**src/rtl/serial_adder_sub.sv**
```systemverilog
// Multi-cycle adder/subtractor: consumes operands LSB-first, BITS_PER_CYCLE bits per clock,
// with the carry registered between slices and a start/busy/done handshake.
//
// state | meaning
// IDLE  | waiting for start, outputs hold last result
// RUN   | one slice added per clock, slice counter counts down to zero
// DONE  | single-cycle completion; start here begins the next operation back-to-back
module serial_adder_sub #(
    parameter int WIDTH          = 8,
    parameter int BITS_PER_CYCLE = 1
) (
    input  logic             clk,
    input  logic             rst_n,
    input  logic             start,
    input  logic [WIDTH-1:0] a,
    input  logic [WIDTH-1:0] b,
    input  logic             c_in,
    input  logic             sub,
    output logic             busy,
    output logic             done,
    output logic [WIDTH-1:0] sum,
    output logic             c_out,
    output logic             overflow
);

    localparam int B  = BITS_PER_CYCLE;
    localparam int N  = (B > 0) ? WIDTH / B : 1;
    localparam int CW = (N > 1) ? $clog2(N) : 1;

    if (WIDTH < 1 || B < 1 || (WIDTH % B) != 0) begin : g_bad_param
        $error("serial_adder_sub: BITS_PER_CYCLE must be >= 1 and divide WIDTH");
    end

    typedef enum logic [1:0] {IDLE, RUN, DONE} state_t;

    state_t           state;
    logic [WIDTH-1:0] a_reg;
    logic [WIDTH-1:0] b_reg;
    logic [WIDTH-1:0] res;
    logic             carry;
    logic [CW-1:0]    cnt;

    logic [B:0]         slice_total;
    logic               carry_msb;
    logic [WIDTH+B-1:0] res_cat;
    logic [WIDTH-1:0]   res_next;
    logic               accept;

    assign slice_total = {1'b0, a_reg[B-1:0]} + {1'b0, b_reg[B-1:0]} + (B+1)'(carry);
    // Carry into the slice's top full adder; on the last slice this is the carry into the MSB.
    assign carry_msb   = a_reg[B-1] ^ b_reg[B-1] ^ slice_total[B-1];
    assign res_cat     = {slice_total[B-1:0], res};
    assign res_next    = res_cat[WIDTH+B-1:B];
    assign accept      = start && (state != RUN);

    always_ff @(posedge clk or negedge rst_n) begin
        if (!rst_n) begin
            state    <= IDLE;
            a_reg    <= '0;
            b_reg    <= '0;
            res      <= '0;
            carry    <= 1'b0;
            cnt      <= '0;
            busy     <= 1'b0;
            done     <= 1'b0;
            sum      <= '0;
            c_out    <= 1'b0;
            overflow <= 1'b0;
        end else if (accept) begin
            // Subtract runs as a + ~b + ~c_in, i.e. a - b - c_in.
            a_reg <= a;
            b_reg <= sub ? ~b : b;
            carry <= sub ? ~c_in : c_in;
            cnt   <= CW'(N - 1);
            state <= RUN;
            busy  <= 1'b1;
            done  <= 1'b0;
        end else begin
            case (state)
                RUN: begin
                    a_reg <= a_reg >> B;
                    b_reg <= b_reg >> B;
                    carry <= slice_total[B];
                    res   <= res_next;
                    if (cnt == '0) begin
                        state    <= DONE;
                        busy     <= 1'b0;
                        done     <= 1'b1;
                        sum      <= res_next;
                        c_out    <= slice_total[B];
                        overflow <= slice_total[B] ^ carry_msb;
                    end else begin
                        cnt <= cnt - CW'(1);
                    end
                end
                DONE: begin
                    state <= IDLE;
                    done  <= 1'b0;
                end
                default: begin
                    state <= IDLE;
                    busy  <= 1'b0;
                    done  <= 1'b0;
                end
            endcase
        end
    end

endmodule

```
**config.mk**
```make
export PLATFORM = asap7
export DESIGN_NAME = serial_adder_sub
export DESIGN_NICKNAME = d
export VERILOG_FILES = /design/src/rtl/serial_adder_sub.sv
export SDC_FILE = /design/constraint.sdc
export NUM_CORES = 1
export LEC_CHECK = 0
export ABC_AREA = 1
export BUFFER_PORTS_ARGS = -buffer_cell BUFx2_ASAP7_75t_R
export CORE_MARGIN = 1.5
export CORE_UTILIZATION = 63
export CORNER = TC
export CTS_CLUSTER_SIZE = 10
export DETAILED_ROUTE_END_ITERATION = 10
export HOLD_SLACK_MARGIN = 3.0
export PLACE_DENSITY = 0.83
export SYNTH_ARGS = -nofsm -noshare
export SYNTH_HDL_FRONTEND = slang
export SYNTH_SLANG_ARGS = --single-unit
```
**constraint.sdc**
```tcl
# times in ps, capacitances in fF
create_clock -name clk -period 610 [get_ports clk]
set_input_delay 91.5 -clock clk [delete_from_list [all_inputs] [get_ports clk]]
set_output_delay 91.5 -clock clk [all_outputs]
set_load 1 [all_outputs]
```
==> Word-level counts from Yosys, hierarchy flattened <==
Cells that the tools add are included.
{ "totals": {"memories": 0, "mem_bits_rw": 0, "wordCells": 53, "latchBits": 0, "in_bits": 21, "register_bits": 42, "out_inout_bits": 12, "mem_bits_ro": 0} }
{ "classes": {"eq_ne": 6, "n_bitwise": 6, "shift": 0, "muxes": 20, "n_addsub": 3, "multipliers": 0, "n_reduce_logical": 7, "n_lt_le_gt_ge": 0, "div_mod_pow": 0} }
{ "ops": {"columns": ["op", "n"], "rows": [
  ["8-bit two-way mux", 5],
  ["3-bit two-way mux", 3],
  ["1-bit two-way mux", 8],
  ["8-bit NOT", 1],
  ["2-bit two-way mux", 3],
  ["2-bit AND reduction", 3],
  ["2-bit != test, second input constant", 2],
  ["3-bit zero test", 1],
  ["3-bit != test, second input constant", 1],
  ["3-bit AND reduction", 1],
  ["3-bit by 1-bit subtractor with 3-bit output, second input constant", 1],
  ["1-bit bitwise XOR", 3],
  ["1-bit by 1-bit adder with 2-bit output", 1],
  ["2-bit by 1-bit adder with 2-bit output", 1],
  ["2-bit by 1-bit equality test with 1-bit output, second input constant", 1],
  ["2-bit equality test, second input constant", 1],
  ["2-bit by 1-bit != test with 1-bit output, second input constant", 1],
  ["1-bit NOT", 2],
  ["1-bit case mux with 2 select lines", 1],
  ["2-bit nonzero test", 1],
  ["1-bit logical AND", 1]
]} }

==> Logic depth before layout (Yosys ltp) <==
Gate-level depths: netlist of the first run.
{ "logic_depth": {"depth_word": 4, "depth_mapped": 6, "depth_no_buf": 5} }

==> Worst setup path after synthesis of the first run <==
OpenSTA, ideal clock, no wires.
{ "synth_timing": {"kind": "in2reg", "startpoint": "input start", "endpoint": "register carry", "t_required_ps": 581.5, "arrival_ps": 199.4, "setup_time_ps": 28.5, "stages": 6, "setup_slack_ps": 382.1, "path_cell_list": "INVx1 -> AOI21x1 -> BUFx4f -> BUFx4f -> NAND2x1 -> NAND3x1"} }
{ "synth_between": {"elab_chain_cells": 2, "word_cells_on_any_way": 3} }
{ "synth_rtl": {"columns": ["item", "line_no", "rtl"], "rows": [
  ["start, declared", "14", "input logic start,"],
  ["1-bit logical AND *", "54", "assign accept = start && (state != RUN);"],
  ["1-bit two-way mux / 2-bit nonzero test (equally long branches)", null, null],
  ["end signal, assigned", "73", "carry <= sub ? ~c_in : c_in;"],
  ["end signal, assigned", "83", "carry <= slice_total[B];"],
  ["end, declared", "40", "logic carry;"]
]} }
Every way passes the cells marked *; elsewhere a longest branch is shown, timed or not.
A chain may end at the register's enable or synchronous reset.

==> results of run 1 <==
==> Yosys cell counts, types with 4 or more instances <==
cell type / n / share of area [%]
OAI21x1: 8 / 2.8
INVx1: 40 / 5.2
BUFx6f: 4 / 1.7
DFFASRHQNx1: 40 / 45
AO21x1: 7 / 1.8
AOI21x1: 12 / 4.2
NAND3x1: 15 / 7.2
NOR2x1: 17 / 4.4
NAND2x1: 46 / 12
NOR3x1: 8 / 3.8
XOR2x2: 9 / 4.3
==> power by group through the flow <==
stage / Combinational [mW] / Clock (mW) / Sequential [mW]
finish: 0.194 / 0.0397 / 0.141
detailed placement: 0.195 / 0 / 0.143
global route: 0.206 / 0.0420 / 0.143
global placement: 0.193 / 0 / 0.143
CTS: 0.196 / 0.0401 / 0.141
floorplan: 0.188 / 0 / 0.138
==> layout make-up <==
cell class / count / area, um2 / area share, %
multi-input combinational: 132 / 15.0 / 39.2
tie: 40 / 1.75 / 4.55
inverter: 43 / 1.97 / 5.12
clock buffer: 5 / 0.365 / 0.949
clock inverter: 3 / 0.277 / 0.721
tap: 52 / 1.52 / 3.95
sequential: 40 / 15.2 / 39.5
timing repair buffer: 32 / 2.33 / 6.07
==> metrics by stage <==
stage / hold WS (ps) / std cells / power, mW / setup slack [ps]
detailed placement: 67.5 / 339 / 0.339 / 303
floorplan: 67.3 / 266 / 0.326 / 382
global placement: 65.9 / 339 / 0.336 / 308
CTS: 46.6 / 347 / 0.377 / 300
finish: 47.7 / 347 / 0.375 / 299
global route: 44.5 / 347 / 0.391 / 285
==> cell families after synthesis <==
family                     share of synthesized area [%]
and+or+nand+nor                                     29.4
buffers and inverters                               10.0
DFF                                                 45.1
AOI/OAI and AO/OA                                   9.93
xor gates and xnor gates                            4.77
adders and majority gates                          0.607
other                                              0.130
==> worst register-to-register path, stage delays in order (launching register included) <==
cell         delay (ps)
DFFASRHQNx1          91
NAND2x2              87
INVx4                67
NAND2x1              27
OA21x2               24
==> cells in the final DEF, fill, tap and decap left out, types with 7 or more instances in the layout <==
cell type	n
NAND2x1	46
INVx1	40
DFFASRHQNx1	40
TIEHIx1	40
BUFx2	37
NOR2x1	17
NAND3x1	15
AOI21x1	12
XOR2x2	9
OAI21x1	8
NOR3x1	8
AO21x1	7
==> routing by layer <==
| layer | vias up | part of all wire, % | global-route usage [%] |
|---|---|---|---|
| M1 | 774 | - | - |
| M2 | 1028 | 39 | 13.0 |
| M3 | 95 | 47 | 11.0 |
| M4 | 22 | 9.7 | 2.53 |
| M5 | 0 | 4.7 | 2.42 |
| M6 | 0 | 0 | 0 |
| M7 | - | 0 | 0 |
==> final timing paths <==
path,from,endpoint,cells past startpoint
max,done,cnt[2],4
min,a[0],a_reg[0],3
max reg2reg,done,cnt[2],4
min reg2reg,sum[7],sum[7],3
max in group asynchronous,rst_n,b_reg[2],1
min in group asynchronous,rst_n,sum[2],1
==> impl_metrics.toml, run 1 <==
[floorplan]
core_area_um2 = 51.2
die_area_um2 = 106
start_util_pct = 65.7
fp-row-count = 26
pin_count = 33
die_h_um = 10.3
die-width_um = 10.3

[routing]
drt_iter0_markers = 54
drt_pass1_iterations = 3
wl_m2_um = 188
drt_wl_total_um = 487
antenna_left = 0
m4_length_um = 47
num_vias = 1919
wl_m3_um = 227
vias_per_cell = 5.53
drc = 0
wl_per_cell_um = 1.40

[clock_network]
cts.sinks = 40
clk_latency_ps = 57
ctsHoldBuffers = 0
cts_tree = "built"
cts_buffer_depth = 2
path_clk_slew_ps = 44
cts_setup_buffers = 0
root_buffer = "BUFx2"
cts_made_buffers = 5
cts_resized = 0
htreeDepth = 2

[worst_setup_path]
cp_slowest_cell = "DFFASRHQNx1"
worstPathRequired_ps = 651
arrival_ps = 352
max_stage_delay_ps = 91
cp-start-kind = "flop"
r2r_slack_ps = 299
cp_top_family = "simple AND/OR/NAND/NOR gates"
worstSetupPathType = "flop to flop"
end_kind = "flop"
cp_num_buf_inv = 1
path_max_fanout = 28
crit_chain = "NAND2x2 -> INVx4 -> NAND2x1 -> OA21x2"

[power]
p_clk_share_pct = 10.6
internal_power_mw = 0.202
ir_worst_vdd_uv = 2940
power_switching_mw = 0.172
p_sw_share_pct = 46.0
seqPwrFrac_pct = 37.5
p_per_area_nw_per_um2 = 9750
power_frac_comb_pct = 51.9
p_leak_nw = 21.8

[sta]
max_freq_mhz = 3220
finalHoldViolCount = 0
period_share_pct = 51.0
slew_viol_final = 0
slew_headroom_pct = 40.9
finalSetupTns_ps = 0
setup-violations-final = 0
rsz0062_at_grt = "false"
fin_skew_ps = 6.95
tightestPinTransition_ps = 189
period_needed_ps = 311

[logic_synthesis]
synth_flop_cell = "DFFASRHQNx1"
ys_types = 27
synth.avg_cell_area_um2 = 0.148
ys_ff_latch = 40
ys_seq_area_share_pct = 45.1
async_flop_share_pct = 100
netlist_instances = 227
yosysWarnings = 1
netlist_area_um2 = 33.6

[grt]
grt_usage_pct = 5.88
grt_overflow = 0
grt_pass1_vias = 1896
grt_max_degree = 41
grt_pass1_wl_um = 829

[final_layout]
antenna_cells = 0
fill_cells = 282
nets = 316
drive_gt1_share_pct = 20.0
syn2layout_area_growth_pct = 14.3
final_area_um2 = 38.4
finalCoreUtilization_pct = 75.1

[min_path]
hold_path.class = "input port to flop"

[placement]
place.port_buffers = 32
routabilityCongestion = 0.523
placed_area_um2 = 37.8
dpl.hpwl_um = 365

[outcome]
outcome = "finished clean"

[job]
max-cap-violations = 0
(Power assumes the default switching activity.)
==> inputs of run 2 (changes only) <==
--- a/config.mk
+++ b/config.mk
@@ -8,12 +8,12 @@
 export ABC_AREA = 1
 export BUFFER_PORTS_ARGS = -buffer_cell BUFx2_ASAP7_75t_R
 export CORE_MARGIN = 1.5
-export CORE_UTILIZATION = 63
+export CORE_UTILIZATION = 53
 export CORNER = TC
 export CTS_CLUSTER_SIZE = 10
 export DETAILED_ROUTE_END_ITERATION = 10
 export HOLD_SLACK_MARGIN = 3.0
-export PLACE_DENSITY = 0.83
+export PLACE_DENSITY = 0.74
 export SYNTH_ARGS = -nofsm -noshare
 export SYNTH_HDL_FRONTEND = slang
 export SYNTH_SLANG_ARGS = --single-unit
==> constraint.sdc (replaced) <==
# times in ps, capacitances in fF
create_clock -name clk -period 280 [get_ports clk]
set_input_delay 42 -clock clk [delete_from_list [all_inputs] [get_ports clk]]
set_output_delay 42 -clock clk [all_outputs]
set_load 1 [all_outputs]
==> impl_metrics.toml, run 2 (same netlist as run 1, synthesis figures left out) <==
[outcome]
outcome = "finished clean"

[power]
p_sw_share_pct = 44.3
ir_worst_vdd_uv = 6590
seqPwrFrac_pct = 36.5
power_frac_comb_pct = 52.4
p_clk_share_pct = 11.1
p_leak_nw = 23.5
internal_power_mw = 0.467
power_switching_mw = 0.371
p_per_area_nw_per_um2 = 21100
total_power_mw = 0.839

[final_layout]
antenna_cells = 0
drive_gt1_share_pct = 23.6
finalCoreUtilization_pct = 64.1
nets = 330
fill_cells = 349
syn2layout_area_growth_pct = 18.5
layout_common_cells = "46 x NAND2x1, 46 x BUFx2, 40 x INVx1, 40 x DFFASRHQNx1, 40 x TIEHIx1"
fin_cells = 367
final_area_um2 = 39.8

[placement]
dpl.hpwl_um = 366
place.port_buffers = 32
placed_area_um2 = 38.5
dp_cells = 351
pre_cts_ws_ps = 58.1
routabilityCongestion = 0.512

[sta]
fin_hold_ws_ps = 13.5
tightestPinTransition_ps = 183
finalSetupTns_ps = 0
slew_viol_final = 0
finalHoldViolCount = 0
setup-violations-final = 0
period_share_pct = 85.9
rsz0062_at_grt = "false"
period_needed_ps = 241
max_freq_mhz = 4160
final.setup.worst_slack_ps = 39.4
slew_headroom_pct = 42.8
fin_skew_ps = 4.28

[worst_setup_path]
cp-start-kind = "flop"
worstPathRequired_ps = 238
path_max_fanout = 5
cp_slowest_cell = "DFFASRHQNx1"
worstSetupPathType = "flop to primary output"
end_kind = "primary output"
arrival_ps = 199
max_stage_delay_ps = 89
crit_chain = "INVx1 -> BUFx2"

[clock_network]
cts_tree = "built"
cts.sinks = 40
htreeDepth = 2
root_buffer = "BUFx2"
path_clk_slew_ps = 37
cts_made_buffers = 5
cts_buffer_depth = 2
cts_setup_buffers = 0
clk_latency_ps = 52

[floorplan]
die-width_um = 11.0
start_util_pct = 54.1
fp-row-count = 29
pin_count = 33
core_area_um2 = 62.2
die_area_um2 = 120
die_h_um = 11.0

[routing]
drt_iter0_markers = 41
num_vias = 2040
drt_pass1_iterations = 3
antenna_left = 0
drt_wl_total_um = 504
vias_per_cell = 5.56
wl_per_cell_um = 1.37
drc = 0

[grt]
grt_usage_pct = 5.27
grt_pass1_wl_um = 841
grt_overflow = 0
grt_pass1_vias = 1895
grt_max_degree = 41

[job]
max-cap-violations = 0

[min_path]
hold_path.class = "input port to async pin"
run 2: cell types whose count changed in the layout (fill, tap and decap cells not counted), sizes merged:
cell and delta:
INV -2, BUF +16
run 2: metal layers:
metal	vias up	global-route usage, %	wire length (um)
M1	803	-	-
M2	1113	11.9	204
M3	98	9.97	235
M4	26	2.18	42
M5	0	1.78	22
M6	0	0	0
M7	-	0	0
run 2: worst max-delay path: cells and delay by family, from the launching register on:
kind,cells,cell delay (ps)
DFF,1,89
buffers and inverters,2,56
run 2: power groups by stage:
stage	clock network [mW]	logic [mW]	registers (mW)
3_3_place_gp	0	0.438	0.311
2_1_floorplan	0	0.410	0.301
4_1_cts	0.0948	0.443	0.306
5_1_grt	0.0998	0.466	0.310
6_report	0.0931	0.440	0.306
3_5_place_dp	0	0.441	0.312
run 2: final cells by class:
| cell class | count | area, um2 | share of cell area (%) |
|---|---|---|---|
| clock buffer | 7 | 0.642 | 1.61 |
| inverter | 43 | 1.97 | 4.94 |
| sequential | 40 | 15.2 | 38.1 |
| timing repair buffer | 46 | 3.50 | 8.78 |
| tap | 58 | 1.69 | 4.25 |
| multi-input combinational | 132 | 15.0 | 37.8 |
| clock inverter | 1 | 0.0729 | 0.183 |
| tie | 40 | 1.75 | 4.39 |
run 2: worst paths after layout:
kind,start,to,slack [ps],cells after the start
min in group clk,start,busy,15,3
setup / recovery,done,done,39,2
setup reg to reg,done,busy,54,4
hold / removal,rst_n,sum[6],13,1
hold reg to reg,overflow,overflow,64,3
max in group asynchronous,rst_n,b_reg[0],220,1
run 2: timing repair:
action                    in CTS  in global routing
hold buffers                   2                  6
resized for setup              0                  0
hold endpoints to repair       2                  6
==> inputs of run 3 (changes only) <==
--- a/config.mk
+++ b/config.mk
@@ -13,7 +13,7 @@
 export CTS_CLUSTER_SIZE = 10
 export DETAILED_ROUTE_END_ITERATION = 10
 export HOLD_SLACK_MARGIN = 3.0
-export PLACE_DENSITY = 0.74
+export PLACE_DENSITY_LB_ADDON = 0.08
 export SYNTH_ARGS = -nofsm -noshare
 export SYNTH_HDL_FRONTEND = slang
 export SYNTH_SLANG_ARGS = --single-unit
==> impl_metrics.toml, run 3 (same netlist as run 1, synthesis figures left out) <==
[floorplan]
start_util_pct = 54.1
core_area_um2 = 62.2
die_h_um = 11.0
die_area_um2 = 120
fp-row-count = 29
die-width_um = 11.0
pin_count = 33

[power]
power_switching_mw = 0.370
power_frac_comb_pct = 52.6
ir_worst_vdd_uv = 7200
p_clk_share_pct = 10.8
p_per_area_nw_per_um2 = 21000
seqPwrFrac_pct = 36.6
p_sw_share_pct = 44.3
internal_power_mw = 0.465
p_leak_nw = 23.3
total_power_mw = 0.835

[final_layout]
fin_cells = 365
layout_common_cells = "46 x NAND2x1, 46 x BUFx2, 40 x INVx1, 40 x DFFASRHQNx1, 40 x TIEHIx1"
antenna_cells = 0
finalCoreUtilization_pct = 63.8
syn2layout_area_growth_pct = 18.0
nets = 329
drive_gt1_share_pct = 23.1

[routing]
num_vias = 1994
vias_per_cell = 5.46
drt_wl_total_um = 511
drt_pass1_iterations = 2
drt_iter0_markers = 62
wl_per_cell_um = 1.40
antenna_left = 0
drc = 0

[worst_setup_path]
reg2regPathDepth = 4
r2r_slack_ps = 47
max_stage_delay_ps = 89
worstPathRequired_ps = 238
rr_startpoint = "done"
r2r_end = "sum[1]"
end_kind = "primary output"
worstSetupPathType = "flop to primary output"
cp_top_family = "flip-flops"
cp_num_buf_inv = 2
crit_chain = "INVx1 -> BUFx2"
path_max_fanout = 5
cp-start-kind = "flop"
cp_slowest_cell = "DFFASRHQNx1"
arrival_ps = 198

[sta]
finalSetupTns_ps = 0
finalHoldViolCount = 0
period_needed_ps = 240
fin_skew_ps = 5.55
rsz0062_at_grt = "false"
fin_hold_ws_ps = 13.6
setup-violations-final = 0
slew_viol_final = 0
tightestPinTransition_ps = 174
slew_headroom_pct = 45.7
period_share_pct = 85.9
max_freq_mhz = 4160

[min_path]
hold_path_depth = 3
min_to = "busy"
hold_path.class = "input port to flop"
min_from = "start"

[grt]
grt_overflow = 0
grt_pass1_vias = 1829
grt_pass1_wl_um = 854
grt_usage_pct = 5.42
grt_max_degree = 41

[clock_network]
cts_made_buffers = 5
cts_tree = "built"
cts_resized = 0
root_buffer = "BUFx2"
cts_setup_buffers = 0
htreeDepth = 2
cts_buffer_depth = 2
cts.sinks = 40
clk_latency_ps = 53
path_clk_slew_ps = 35

[job]
max-cap-violations = 0

[placement]
place.port_buffers = 32
dp_cells = 350
dpl.hpwl_um = 370
routabilityCongestion = 0.507

[outcome]
outcome = "finished clean"
## run 3: worst max-delay path by stage
stage | start | end | slack [ps] | depth (start not counted)
2_1_floorplan | state[0] | a_reg[2] | 61 | 6
3_3_place_gp | state[0] | a_reg[5] | 55 | 5
3_5_place_dp | state[0] | overflow | 52 | 5
4_1_cts | done | done | 36 | 2
5_1_grt | done | done | 27 | 2
6_report | done | done | 40 | 2
## run 3: layer usage
layer	wire length, um	vias to the layer above	global-route usage, %
M5	18	0	1.71
M4	40	22	2.18
M3	242	75	10.3
M7	0	-	0
M6	0	0	0
M2	210	1098	12.2
M1	-	799	-
## run 3: worst register-to-register path, stage by stage (launching register included)
cell and delay, ps:
DFFASRHQNx1 89, NAND2x2 41, BUFx6f 40, NOR3x1 34, NOR2x1 14
## run 3: repair_timing
action / in CTS / in global routing
endpoints found under the setup margin: 0 / 0
hold buffers: 1 / 7
endpoints found under the hold margin: 1 / 7
## run 3: final cells by class
cell class / instances / area [um2]
tap: 58 / 1.69
fill: 364 / 22.5
sequential: 40 / 15.2
multi-input combinational: 132 / 15.0
clock buffer: 7 / 0.642
tie: 40 / 1.75
inverter: 43 / 1.97
timing repair buffer: 45 / 3.41
## run 3: per-stage QoR
stage          area (um2)  setup WS (ps)
3_3_place_gp         38.4           54.7
2_1_floorplan        35.3           61.0
6_report             39.7           39.6
3_5_place_dp         38.4           52.4
5_1_grt              39.7           26.9
4_1_cts              39.2           36.5
## run 3: power groups by stage
stage | logic (mW) | clock network (mW) | registers (mW)
6_report | 0.439 | 0.0898 | 0.306
5_1_grt | 0.466 | 0.0965 | 0.310
4_1_cts | 0.442 | 0.0905 | 0.306
3_5_place_dp | 0.441 | 0 | 0.312
3_3_place_gp | 0.438 | 0 | 0.311
2_1_floorplan | 0.410 | 0 | 0.301
